$ cat src/rtl/gemm_sched_pkg.sv
// Shared types and constants for the GEMM job scheduler.
package gemm_pkg;

    localparam int unsigned DEFAULT_DATA_WIDTH = 64;

    typedef enum logic [2:0] {
        ST_IDLE,
        ST_START,
        ST_RUN,
        ST_DONE,
        ST_ABORT
    } sched_state_t;

    // Owner-index width; never narrower than one bit
    function automatic int unsigned sel_width(input int unsigned n);
        return (n > 1) ? $clog2(n) : 1;
    endfunction

endpackage

$ cat src/rtl/gemm_sched_if.sv
// Scheduler-to-engine control bus: start/reset/operands out, busy/done back.
interface gemm_sched_if import gemm_pkg::*; #(
    parameter int unsigned DATA_WIDTH = DEFAULT_DATA_WIDTH,
    parameter int unsigned SEL_W      = 2
);
    logic                  oeng_start;
    logic                  oeng_rst;
    logic [DATA_WIDTH-1:0] oeng_alpha;
    logic [DATA_WIDTH-1:0] oeng_beta;
    logic [SEL_W-1:0]      oeng_sel;
    logic                  ieng_busy;
    logic                  ieng_done;

    modport master (
        output oeng_start, oeng_rst, oeng_alpha, oeng_beta, oeng_sel,
        input  ieng_busy, ieng_done
    );

    modport slave (
        input  oeng_start, oeng_rst, oeng_alpha, oeng_beta, oeng_sel,
        output ieng_busy, ieng_done
    );
endinterface

$ cat src/rtl/gemm_sched_rr_arbiter.sv
// Combinational masked-priority round-robin arbiter: first request at or after ptr, wrapping.
module rr_arbiter #(
    parameter int unsigned NUM_REQ = 4,
    parameter int unsigned SEL_W   = 2
) (
    input  logic [NUM_REQ-1:0] req,
    input  logic [SEL_W-1:0]   ptr,
    output logic [SEL_W-1:0]   gnt_idx,
    output logic               gnt_valid
);
    logic [NUM_REQ-1:0] w_masked;
    logic [SEL_W-1:0]   w_hi_idx;
    logic [SEL_W-1:0]   w_lo_idx;
    logic               w_hi_valid;

    always_comb begin
        w_masked   = '0;
        w_hi_idx   = '0;
        w_lo_idx   = '0;
        w_hi_valid = 1'b0;
        for (int i = 0; i < int'(NUM_REQ); i++) begin
            w_masked[i] = req[i] && (i >= int'(ptr));
        end
        // Descending scan so the lowest set bit wins
        for (int i = int'(NUM_REQ) - 1; i >= 0; i--) begin
            if (w_masked[i]) begin
                w_hi_idx   = SEL_W'(i);
                w_hi_valid = 1'b1;
            end
            if (req[i]) begin
                w_lo_idx = SEL_W'(i);
            end
        end
        gnt_idx   = w_hi_valid ? w_hi_idx : w_lo_idx;
        gnt_valid = |req;
    end
endmodule

$ cat src/rtl/gemm_sched.sv
// Shares one GEMM engine among NUM_REQ requesters with round-robin arbitration and a watchdog.
module gemm_sched import gemm_pkg::*; #(
    parameter int unsigned NUM_REQ    = 4,
    parameter int unsigned DATA_WIDTH = DEFAULT_DATA_WIDTH,
    parameter int unsigned TIMEOUT    = 1024
) (
    input  logic                                iclk,
    input  logic                                irst,
    input  logic [NUM_REQ-1:0]                  ireq,
    input  logic [NUM_REQ-1:0][DATA_WIDTH-1:0]  ialpha,
    input  logic [NUM_REQ-1:0][DATA_WIDTH-1:0]  ibeta,
    output logic [NUM_REQ-1:0]                  ogrant,
    output logic [NUM_REQ-1:0]                  odone,
    output logic [NUM_REQ-1:0]                  oerr,
    output logic                                obusy,
    gemm_sched_if.master                        eng
);
    localparam int unsigned SEL_W    = sel_width(NUM_REQ);
    localparam int unsigned CNT_W    = $clog2(TIMEOUT);
    localparam logic [CNT_W-1:0] CNT_LAST = CNT_W'(TIMEOUT - 1);
    localparam logic [CNT_W-1:0] CNT_MAX  = '1;

    sched_state_t          r_state;
    logic [SEL_W-1:0]      r_rr_ptr;
    logic [SEL_W-1:0]      r_sel;
    logic [CNT_W-1:0]      r_cnt;
    logic [NUM_REQ-1:0]    r_grant;
    logic [NUM_REQ-1:0]    r_done;
    logic [NUM_REQ-1:0]    r_err;
    logic                  r_start;
    logic                  r_busy;
    logic [DATA_WIDTH-1:0] r_alpha;
    logic [DATA_WIDTH-1:0] r_beta;

    logic [SEL_W-1:0]      w_gnt_idx;
    logic                  w_gnt_valid;
    logic [NUM_REQ-1:0]    w_gnt_onehot;
    logic [NUM_REQ-1:0]    w_sel_onehot;
    logic [SEL_W-1:0]      w_next_ptr;
    logic                  w_unused_busy;

    rr_arbiter #(
        .NUM_REQ (NUM_REQ),
        .SEL_W   (SEL_W)
    ) u_arb (
        .req       (ireq),
        .ptr       (r_rr_ptr),
        .gnt_idx   (w_gnt_idx),
        .gnt_valid (w_gnt_valid)
    );

    assign w_gnt_onehot = NUM_REQ'(1) << w_gnt_idx;
    assign w_sel_onehot = NUM_REQ'(1) << r_sel;
    assign w_next_ptr   = (r_sel == SEL_W'(NUM_REQ - 1)) ? '0 : r_sel + 1'b1;
    // Engine busy is status only and never steers the scheduler
    assign w_unused_busy = eng.ieng_busy;

    always_ff @(posedge iclk) begin
        if (!irst) begin
            r_state  <= ST_IDLE;
            r_rr_ptr <= '0;
            r_sel    <= '0;
            r_cnt    <= '0;
            r_grant  <= '0;
            r_done   <= '0;
            r_err    <= '0;
            r_start  <= 1'b0;
            r_busy   <= 1'b0;
            r_alpha  <= '0;
            r_beta   <= '0;
        end else begin
            r_start <= 1'b0;
            r_done  <= '0;
            r_err   <= '0;
            case (r_state)
                ST_IDLE: begin
                    if (w_gnt_valid) begin
                        r_state <= ST_START;
                        r_sel   <= w_gnt_idx;
                        r_alpha <= ialpha[w_gnt_idx];
                        r_beta  <= ibeta[w_gnt_idx];
                        r_start <= 1'b1;
                        r_grant <= w_gnt_onehot;
                        r_busy  <= 1'b1;
                    end
                end
                ST_START: begin
                    r_state <= ST_RUN;
                    r_cnt   <= '0;
                end
                ST_RUN: begin
                    if (r_cnt != CNT_MAX) begin
                        r_cnt <= r_cnt + 1'b1;
                    end
                    // Done wins over a coincident watchdog expiry
                    if (eng.ieng_done) begin
                        r_state <= ST_DONE;
                        r_grant <= '0;
                        r_done  <= w_sel_onehot;
                    end else if (r_cnt == CNT_LAST) begin
                        r_state <= ST_ABORT;
                        r_grant <= '0;
                        r_err   <= w_sel_onehot;
                    end
                end
                ST_DONE, ST_ABORT: begin
                    r_state  <= ST_IDLE;
                    r_busy   <= 1'b0;
                    r_rr_ptr <= w_next_ptr;
                end
                default: begin
                    r_state <= ST_IDLE;
                end
            endcase
        end
    end

    assign ogrant         = r_grant;
    assign odone          = r_done;
    assign oerr           = r_err;
    assign obusy          = r_busy;
    assign eng.oeng_start = r_start;
    assign eng.oeng_alpha = r_alpha;
    assign eng.oeng_beta  = r_beta;
    assign eng.oeng_sel   = r_sel;
    // Engine resets alongside the scheduler, and for one cycle on abort
    assign eng.oeng_rst   = !irst || (r_state == ST_ABORT);

endmodule
$ cat src/flat_wrapper.sv
// flat-port wrapper written by rule: the top's interface ports become plain ports
module gemm_sched_flat import gemm_pkg::*;
#(
    parameter int unsigned NUM_REQ    = 4,
    parameter int unsigned DATA_WIDTH = DEFAULT_DATA_WIDTH,
    parameter int unsigned TIMEOUT    = 1024
)
  (iclk, irst, ireq, ialpha, ibeta, ogrant, odone, oerr, obusy, eng_oeng_start, eng_oeng_rst, eng_oeng_alpha, eng_oeng_beta, eng_oeng_sel, eng_ieng_busy, eng_ieng_done);
  gemm_sched_if #(.DATA_WIDTH(DATA_WIDTH)) eng_i ();
  input  logic iclk;
  input  logic irst;
  input  logic [NUM_REQ-1:0] ireq;
  input  logic [NUM_REQ-1:0][DATA_WIDTH-1:0] ialpha;
  input  logic [NUM_REQ-1:0][DATA_WIDTH-1:0] ibeta;
  output logic [NUM_REQ-1:0] ogrant;
  output logic [NUM_REQ-1:0] odone;
  output logic [NUM_REQ-1:0] oerr;
  output logic obusy;
  output wire logic [$bits(eng_i.oeng_start)-1:0] eng_oeng_start;
  output wire logic [$bits(eng_i.oeng_rst)-1:0] eng_oeng_rst;
  output wire logic [$bits(eng_i.oeng_alpha)-1:0] eng_oeng_alpha;
  output wire logic [$bits(eng_i.oeng_beta)-1:0] eng_oeng_beta;
  output wire logic [$bits(eng_i.oeng_sel)-1:0] eng_oeng_sel;
  input wire logic [$bits(eng_i.ieng_busy)-1:0] eng_ieng_busy;
  input wire logic [$bits(eng_i.ieng_done)-1:0] eng_ieng_done;
  assign eng_oeng_start = eng_i.oeng_start;
  assign eng_oeng_rst = eng_i.oeng_rst;
  assign eng_oeng_alpha = eng_i.oeng_alpha;
  assign eng_oeng_beta = eng_i.oeng_beta;
  assign eng_oeng_sel = eng_i.oeng_sel;
  assign eng_i.ieng_busy = eng_ieng_busy;
  assign eng_i.ieng_done = eng_ieng_done;
  gemm_sched #(.NUM_REQ(NUM_REQ), .DATA_WIDTH(DATA_WIDTH), .TIMEOUT(TIMEOUT)) u_core (.iclk(iclk), .irst(irst), .ireq(ireq), .ialpha(ialpha), .ibeta(ibeta), .ogrant(ogrant), .odone(odone), .oerr(oerr), .obusy(obusy), .eng(eng_i));
endmodule
$ cat config.mk
export PLATFORM = asap7
export DESIGN_NAME = gemm_sched_flat
export DESIGN_NICKNAME = d
export VERILOG_FILES = /design/src/rtl/gemm_sched_pkg.sv /design/src/rtl/gemm_sched_if.sv /design/src/rtl/gemm_sched_rr_arbiter.sv /design/src/rtl/gemm_sched.sv /design/src/flat_wrapper.sv
export SDC_FILE = /design/constraint.sdc
export NUM_CORES = 1
export LEC_CHECK = 0
export BUFFER_PORTS_ARGS = -buffer_cell BUFx2_ASAP7_75t_R
export CAP_MARGIN = 20
export CORE_MARGIN = 3
export CORE_UTILIZATION = 31
export CORNER = BC
export CTS_CLUSTER_DIAMETER = 50
export DETAILED_ROUTE_END_ITERATION = 12
export SETUP_SLACK_MARGIN = 40.0
export SYNTH_ARGS = -nofsm -noshare
export SYNTH_HDL_FRONTEND = slang
export SYNTH_SLANG_ARGS = --single-unit
$ cat constraint.sdc
# times in ps, capacitances in fF
create_clock -name iclk -period 230 [get_ports iclk]
set_input_delay 23 -clock iclk [delete_from_list [all_inputs] [get_ports iclk]]
set_output_delay 23 -clock iclk [all_outputs]
set_load 1 [all_outputs]
==> insert_results.sql, run 1 <==
INSERT INTO impl_metrics (metric_group, metric, value, unit) VALUES
('critical_path', 'crit_arrival', '272', 'ps'),
('die', 'die_x', '28.2', 'um'),
('sta', 'worst_slew_margin_rel', '66.1', '%'),
('placement', 'gp_congestion', '0.597', ''),
('detailed_routing', 'dr.pass1.iters', '4', ''),
('yosys', 'post_synth_num_cell_types', '31', ''),
('critical_path', 'worst_ep_required_time', '281', 'ps'),
('cts', 'cts_inserted_buffers', '17', ''),
('pwr', 'switching_share', '30.3', '%'),
('yosys', 'synth.top_cell.area_share', '30.5', '%'),
('yosys', 'post_synth.cell_area_avg', '0.115', 'um2'),
('global_route', 'globalRoutem2Util', '20.5', '%'),
('sta', 'setup_viol', '0', ''),
('placement', 'estimated_wirelength_of_the_detail_placed_design', '5940', 'um'),
('cts', 'clock_tree.htree_level_count', '4', ''),
('sta', 'hold_viol_final', '0', ''),
('critical_path', 'critical_path_class', 'reg2reg', ''),
('die', 'design.core.area', '483', 'um2'),
('pwr', 'comb_power_share', '46.2', '%'),
('yosys', 'ys_seq_area_share', '30.5', '%'),
('detailed_routing', 'remaining_drc_errors', '0', ''),
('global_route', 'first_pass_grt_wire_length', '10700', 'um'),
('finish', 'final_cell_mix', 'BUFx2 (1,264), AND3x1 (270), OA21x2 (262), DFFHQNx1 (156), INVx1 (152)', ''),
('die', 'floorplan_row_count', '81', ''),
('cts', 'path_clk_slew', '11', 'ps'),
('pwr', 'power-per-cell-area', '20500', 'nW/um2'),
('sta', 'clock-skew-final', '5.34', 'ps'),
('pwr', 'leakagePower', '0.173', 'uW'),
('detailed_routing', 'ant_nets', '0', ''),
('yosys', 'ys.flop_type', 'DFFHQNx1', ''),
('yosys', 'synthArstFlopShare', '0', '%'),
('critical_path', 'critical_path_peak_fanout', '67', ''),
('sta', 'final.min_clock_period', '221', 'ps'),
('die', 'floorplan.initialDensity', '31.5', '%'),
('sta', 'setup-tns-final', '0', 'ps'),
('sta', 'pins_over_their_slew_limit', '0', ''),
('cts', 'cts_root_buf', 'BUFx8', ''),
('yosys', 'yosysWarningCount', '1', ''),
('global_route', 'pin_count_of_the_biggest_net_entering_global_routing', '68', ''),
('yosys', 'synth_top_cells_by_area', 'DFFHQNx1 (30%), OA21x2 (18%), AND3x1 (16%), AO221x1 (12%), OR2x2 (7.5%)', ''),
('finish', 'nNetsFinal', '3106', ''),
('global_route', 'groute.layer.m3.usage', '18.8', '%'),
('sta', 'hold_slack', '1.23', 'ps'),
('cts', 'cts.path.max_buffers', '2', ''),
('global_route', 'top_usage_layer', 'M2', ''),
('yosys', 'flip_flop_and_latch_count_after_synthesis', '159', ''),
('detailed_routing', 'wl_per_cell', '2.95', 'um'),
('cts', 'clock_tree_from_tritoncts', 'built', ''),
('finish', 'share_of_post_route_cells_with_drive_strength_above_1', '71.0', '%'),
('cts', 'cts_sinks', '159', ''),
('global_route', 'overflow', '0', ''),
('global_route', 'use_m4', '8.64', '%'),
('pwr', 'power_frac_seq', '26.3', '%'),
('yosys', 'syn-num-nets', '1840', ''),
('yosys', 'syn-cell-area', '152', 'um2'),
('critical_path', 'worstSetupStartpointType', 'register', ''),
('finish', 'fin_area', '265', 'um2'),
('die', 'top_level_ports', '665', ''),
('min_path', 'min-delay-path-class', 'in2reg', ''),
('pwr', 'switching_power_total', '1650', 'uW'),
('detailed_routing', 'routed_wirelength', '8150', 'um'),
('sta', 'layout_setup_ws', '9.15', 'ps'),
('placement', 'pre_cts_ws', '3.53', 'ps'),
('yosys', 'syn_inst', '1320', ''),
('finish', 'final_common_cell', 'BUFx2', ''),
('sta', 'max_slew.worst_pin.slew', '108', 'ps'),
('critical_path', 'endpoint_kind', 'register', ''),
('outcome', 'result_of_the_run', 'complete, no violations', ''),
('sta', 'final_min_period_over_clock_period', '96.0', '%'),
('sta', 'grt_setup_unrepaired', 'yes', ''),
('finish', 'area_growth_syn_to_layout', '74.3', '%');
through the flow:
step	utilization [%]	cells
4_1_cts	51.5	2564
3_3_place_gp	42.5	2087
2_1_floorplan	-	1320
6_report	54.9	2761
5_1_grt	54.9	2761
3_5_place_dp	42.5	2087
kinds of logic after synthesis:
logic type	after synthesis	share of synthesized area, %
AND/OR/NAND/NOR	437	25.3
AO/OA/AOI/OAI	429	32.8
buffers and inverters	292	11.2
flip-flops	159	30.5
XOR/XNOR	3	0.326
per-layer routing:
metal	up-vias	wire (um)
M1	7216	-
M2	9650	2440
M3	1991	3320
M4	472	1460
M5	4	932
M6	0	0
M7	-	0
power by group through the flow:
| stage | logic, uW | clock network (uW) | registers, uW |
|---|---|---|---|
| after global placement | 2140 | 0 | 1460 |
| after floorplan | 1530 | 0 | 1450 |
| final | 2520 | 1500 | 1430 |
| after detailed placement | 2150 | 0 | 1460 |
| after global routing | 2610 | 1540 | 1440 |
| after CTS | 2380 | 1500 | 1430 |
worst paths after layout:
check,end,from,cells past startpoint,slack [ps]
setup / recovery,u_core.eng.oeng_beta[54],u_core.r_rr_ptr[1],7,9
hold / removal,u_core.eng.oeng_beta[1],ibeta[193],4,1
setup reg to reg,u_core.eng.oeng_beta[54],u_core.r_rr_ptr[1],7,9
hold reg to reg,u_core.ogrant[0],u_core.ogrant[0],2,44
timing repair:
| action | 4_1_cts | 5_1_grt |
|---|---|---|
| pin swaps | 40 | 37 |
| cloned | 3 | 6 |
| endpoints found under the setup margin | 140 | 147 |
| hold buffers | 428 | 174 |
| endpoints found under the hold margin | 138 | 126 |
| gates resized for setup | 34 | 34 |
| setup buffers | 14 | 17 |
worst max-delay path, cell delays in order, from the launching register on:
cell      delay [ps]
DFFHQNx2          51
OA211x2           27
OAI22x1           15
BUFx6f            16
BUFx24            19
AND3x1            26
OR2x2             16
OA21x2            15
registers in the layout, indices dropped and copies added, names as in the netlist:
register and cells:
u_core.eng.oeng_alpha 64, u_core.eng.oeng_beta 64, u_core.r_cnt 10, u_core.odone 4, u_core.oerr 4, u_core.ogrant 4
u_core.r_state 3, u_core.eng.oeng_sel 2, u_core.r_rr_ptr 2, u_core.eng.oeng_start 1, u_core.obusy 1
area by class of cell:
| type | count | area (um2) | share of cell area [%] |
|---|---|---|---|
| Clock inverter | 9 | 1.72 | 0.649 |
| Sequential cell | 159 | 46.4 | 17.5 |
| Timing Repair Buffer | 1382 | 109 | 40.9 |
| Multi-Input combinational cell | 869 | 89.5 | 33.7 |
| Tap cell | 162 | 4.72 | 1.78 |
| Clock buffer | 23 | 7.32 | 2.76 |
| Inverter | 157 | 6.97 | 2.63 |
cell usage after synthesis (4+ instances only):
library cell  instances
AND2x2                7
AND3x1              273
AO21x1                8
AO221x1             129
AO32x1                5
BUFx2               118
BUFx3                16
DFFHQNx1            159
INVx1               156
NAND2x1              10
NOR2x1                4
OA211x2              10
OA21x2              262
OAI21x1               9
OR2x2               130
OR3x1                 5
No activity file was read; power rests on OpenSTA's default activity.
==> inputs of run 2 (changes only) <==
--- a/config.mk
+++ b/config.mk
@@ -10,6 +10,7 @@
 export CORE_MARGIN = 3
 export CORE_UTILIZATION = 31
 export CORNER = BC
+export CTS_BUF_LIST = BUFx16f_ASAP7_75t_R
 export CTS_CLUSTER_DIAMETER = 50
 export DETAILED_ROUTE_END_ITERATION = 12
 export SETUP_SLACK_MARGIN = 40.0
==> constraint.sdc (replaced) <==
# times in ps, capacitances in fF
create_clock -name iclk -period 270 [get_ports iclk]
set_input_delay 27 -clock iclk [delete_from_list [all_inputs] [get_ports iclk]]
set_output_delay 27 -clock iclk [all_outputs]
set_load 1 [all_outputs]
==> insert_results.sql, run 2 (synthesis results as in run 1) <==
INSERT INTO impl_metrics (metric_group, metric, value, unit) VALUES
('sta', 'final_min_period_over_clock_period', '85.4', '%'),
('run', 'maxCapViolations', '0', ''),
('finish', 'diodes_inserted', '0', ''),
('critical_path', 'endpoint_kind', 'register', ''),
('finish', 'area_growth_syn_to_layout', '45.1', '%'),
('pwr', 'power_frac_seq', '28.1', '%'),
('finish', 'fin_area', '221', 'um2'),
('critical_path', 'worst-r2r-setup-slack', '39', 'ps'),
('cts', 'clock_latency', '53', 'ps'),
('cts', 'clock_tree.htree_level_count', '4', ''),
('die', 'die-area', '793', 'um2'),
('detailed_routing', 'routed_wirelength', '7540', 'um'),
('critical_path', 'worstRegToRegCells', '8', ''),
('min_path', 'hold_path_depth', '3', ''),
('finish', 'filler_cells_inserted', '2548', ''),
('critical_path', 'worst_ep_required_time', '312', 'ps'),
('pwr', 'vdd_drop_max', '0.0118', 'V'),
('pwr', 'comb_power_share', '44.4', '%'),
('sta', 'max_slew.worst_pin.slew', '100', 'ps'),
('pwr', 'switching_share', '31.4', '%'),
('sta', 'setup_viol', '0', ''),
('cts', 'path_clk_slew', '11', 'ps'),
('finish', 'multi_input_area', '89.3', 'um2'),
('cts', 'cts_inserted_buffers', '17', ''),
('critical_path', 'crit_buf_inv', '3', ''),
('global_route', 'overflow', '0', ''),
('pwr', 'leakagePower', '0.144', 'uW'),
('finish', 'final_common_cell', 'BUFx2', ''),
('global_route', 'number_of_global_route_vias_before_repair', '14327', ''),
('min_path', 'hold_start', 'ialpha[183]', ''),
('finish', 'share_of_post_route_cells_with_drive_strength_above_1', '62.4', '%'),
('detailed_routing', 'detailedRoute.firstIterationViolations', '451', ''),
('die', 'floorplan.initialDensity', '31.5', '%'),
('finish', 'final_cell_mix', 'BUFx2 (726), AND3x1 (271), OA21x2 (262), INVx1 (156), DFFHQNx1 (156)', ''),
('detailed_routing', 'dr.pass1.iters', '4', ''),
('critical_path', 'slowest_stage_cell_crit_path', 'DFFHQNx2', ''),
('outcome', 'result_of_the_run', 'complete, no violations', ''),
('detailed_routing', 'm4WireLength', '1660', 'um'),
('die', 'design.core.area', '483', 'um2'),
('critical_path', 'critical-path-max-stage-delay', '52', 'ps'),
('sta', 'worst_slew_margin_rel', '68.6', '%'),
('cts', 'clock_tree_from_tritoncts', 'built', ''),
('detailed_routing', 'dr_total_vias', '16262', ''),
('sta', 'final.min_clock_period', '231', 'ps'),
('global_route', 'track_usage', '10.7', '%'),
('detailed_routing', 'wl_per_cell', '3.44', 'um'),
('cts', 'cts_root_buf', 'BUFx16f', ''),
('sta', 'clock-skew-final', '9.00', 'ps'),
('pwr', 'switching_power_total', '1360', 'uW'),
('detailed_routing', 'remaining_drc_errors', '0', ''),
('global_route', 'pin_count_of_the_biggest_net_entering_global_routing', '56', ''),
('cts', 'cts.path.max_buffers', '2', ''),
('sta', 'hold_viol_final', '0', ''),
('detailed_routing', 'detailroute.wirelength.m3', '2620', 'um'),
('pwr', 'power-per-cell-area', '19600', 'nW/um2'),
('critical_path', 'worstSetupStartpointType', 'register', ''),
('finish', 'register_area', '46.4', 'um2'),
('die', 'top_level_ports', '665', ''),
('detailed_routing', 'ant_nets', '0', ''),
('die', 'dieHeight', '28.2', 'um'),
('critical_path', 'critical_path_peak_fanout', '34', ''),
('placement', 'gp_congestion', '0.581', ''),
('min_path', 'hold_end', 'u_core.eng.oeng_alpha[55]', ''),
('finish', 'nNetsFinal', '2536', ''),
('pwr', 'power.clock.fraction', '27.5', '%'),
('detailed_routing', 'wl_m2', '2460', 'um'),
('pwr', 'power', '4340', 'uW'),
('critical_path', 'crit_arrival', '272', 'ps'),
('placement', 'port_buffers', '663', ''),
('detailed_routing', 'post_drt_via_cell_ratio', '7.42', ''),
('die', 'die_x', '28.2', 'um'),
('sta', 'max_freq', '4330', 'MHz'),
('critical_path', 'critical_path.reg2reg.startpoint', 'u_core.r_rr_ptr[1]', ''),
('critical_path', 'critical_path.cell_chain', 'BUFx6f, OA211x2, OAI22x1, BUFx6f, BUFx12f, AND3x1, OR2x2, OA21x2', ''),
('cts', 'cts_sinks', '159', ''),
('critical_path', 'critical_path_class', 'reg2reg', ''),
('die', 'floorplan_row_count', '81', ''),
('pwr', 'internal_power', '2970', 'uW'),
('critical_path', 'worst_path_dominant_cell_family', 'buffers and inverters', ''),
('sta', 'grt_setup_unrepaired', 'yes', ''),
('critical_path', 'crit_path_frequent_cell', 'BUFx6f', ''),
('global_route', 'first_pass_grt_wire_length', '9960', 'um'),
('min_path', 'min-delay-path-class', 'in2reg', ''),
('placement', 'placedInstanceArea', '202', 'um2'),
('critical_path', 'crit-reg2reg-capture', 'u_core.eng.oeng_beta[1]', ''),
('sta', 'setup-tns-final', '0', 'ps'),
('sta', 'pins_over_their_slew_limit', '0', ''),
('finish', 'utilization', '45.7', '%'),
('placement', 'estimated_wirelength_of_the_detail_placed_design', '6080', 'um');
==> run 2: cell count changes in the layout (fill, tap and decap cells not counted), sizes merged <==
| cell | before | now |
|---|---|---|
| INV | 162 | 165 |
| AO221 | 129 | 130 |
| BUF | 1405 | 831 |
==> run 2: per-stage QoR <==
step	setup slack [ps]	hold WS, ps	std cells
floorplan	43.4	43.8	1320
global placement	27.7	43.2	2065
detailed placement	22.2	43.6	2065
CTS	35.1	0.0479	2162
global route	35.5	-0.150	2191
finish	39.3	2.03	2191
==> run 2: final cells by class <==
class                   instances  share of cell area [%]
flip-flops and latches        159                    21.0
repair buffers                811                    29.4
clock inverters                12                   0.971
multi-input cells             870                    40.4
well taps                     162                    2.14
inverters                     157                    3.12
clock buffers                  20                    2.91
==> run 2: what timing repair did <==
action / in CTS / in global routing
pin swaps: 3 / 11
endpoints found under the setup margin: 124 / 97
resized for setup: 30 / 41
hold buffers: 50 / 12
endpoints found under the hold margin: 31 / 10
setup buffers: 9 / 10
cloned: 6 / 7
==> run 2: power by group through the flow <==
stage               combinational (uW)  clock, uW  sequential (uW)
floorplan                         1260          0             1240
global placement                  1800          0             1250
detailed placement                1800          0             1250
CTS                               1880       1200             1220
global route                      2010       1240             1230
finish                            1920       1190             1220
==> run 2: worst reg2reg max path, stage delays in order, from the launching register on <==
cell	delay [ps]
DFFHQNx2	52
BUFx6f	19
OA211x2	23
OAI22x1	19
BUFx6f	21
BUFx12f	26
AND3x1	29
OR2x2	15
OA21x2	15
==> run 2: worst max path at each step <==
stage	from	end	slack (ps)	cells past startpoint
floorplan	u_core.r_cnt[0]	u_core.r_cnt[7]	43	6
global placement	u_core.r_rr_ptr[1]	u_core.eng.oeng_alpha[7]	28	7
detailed placement	u_core.r_rr_ptr[1]	u_core.eng.oeng_alpha[4]	22	8
CTS	u_core.r_rr_ptr[1]	u_core.eng.oeng_alpha[48]	35	7
global route	u_core.r_rr_ptr[1]	u_core.eng.oeng_beta[15]	36	8
finish	u_core.r_rr_ptr[1]	u_core.eng.oeng_beta[1]	39	8
==> run 2: per-layer routing <==
metal / share of wire [%] / global-route usage, %
M5: 11 / 7.03
M2: 33 / 20.1
M6: 0 / 0
M4: 22 / 11.4
M3: 35 / 15.6
M7: 0 / 0
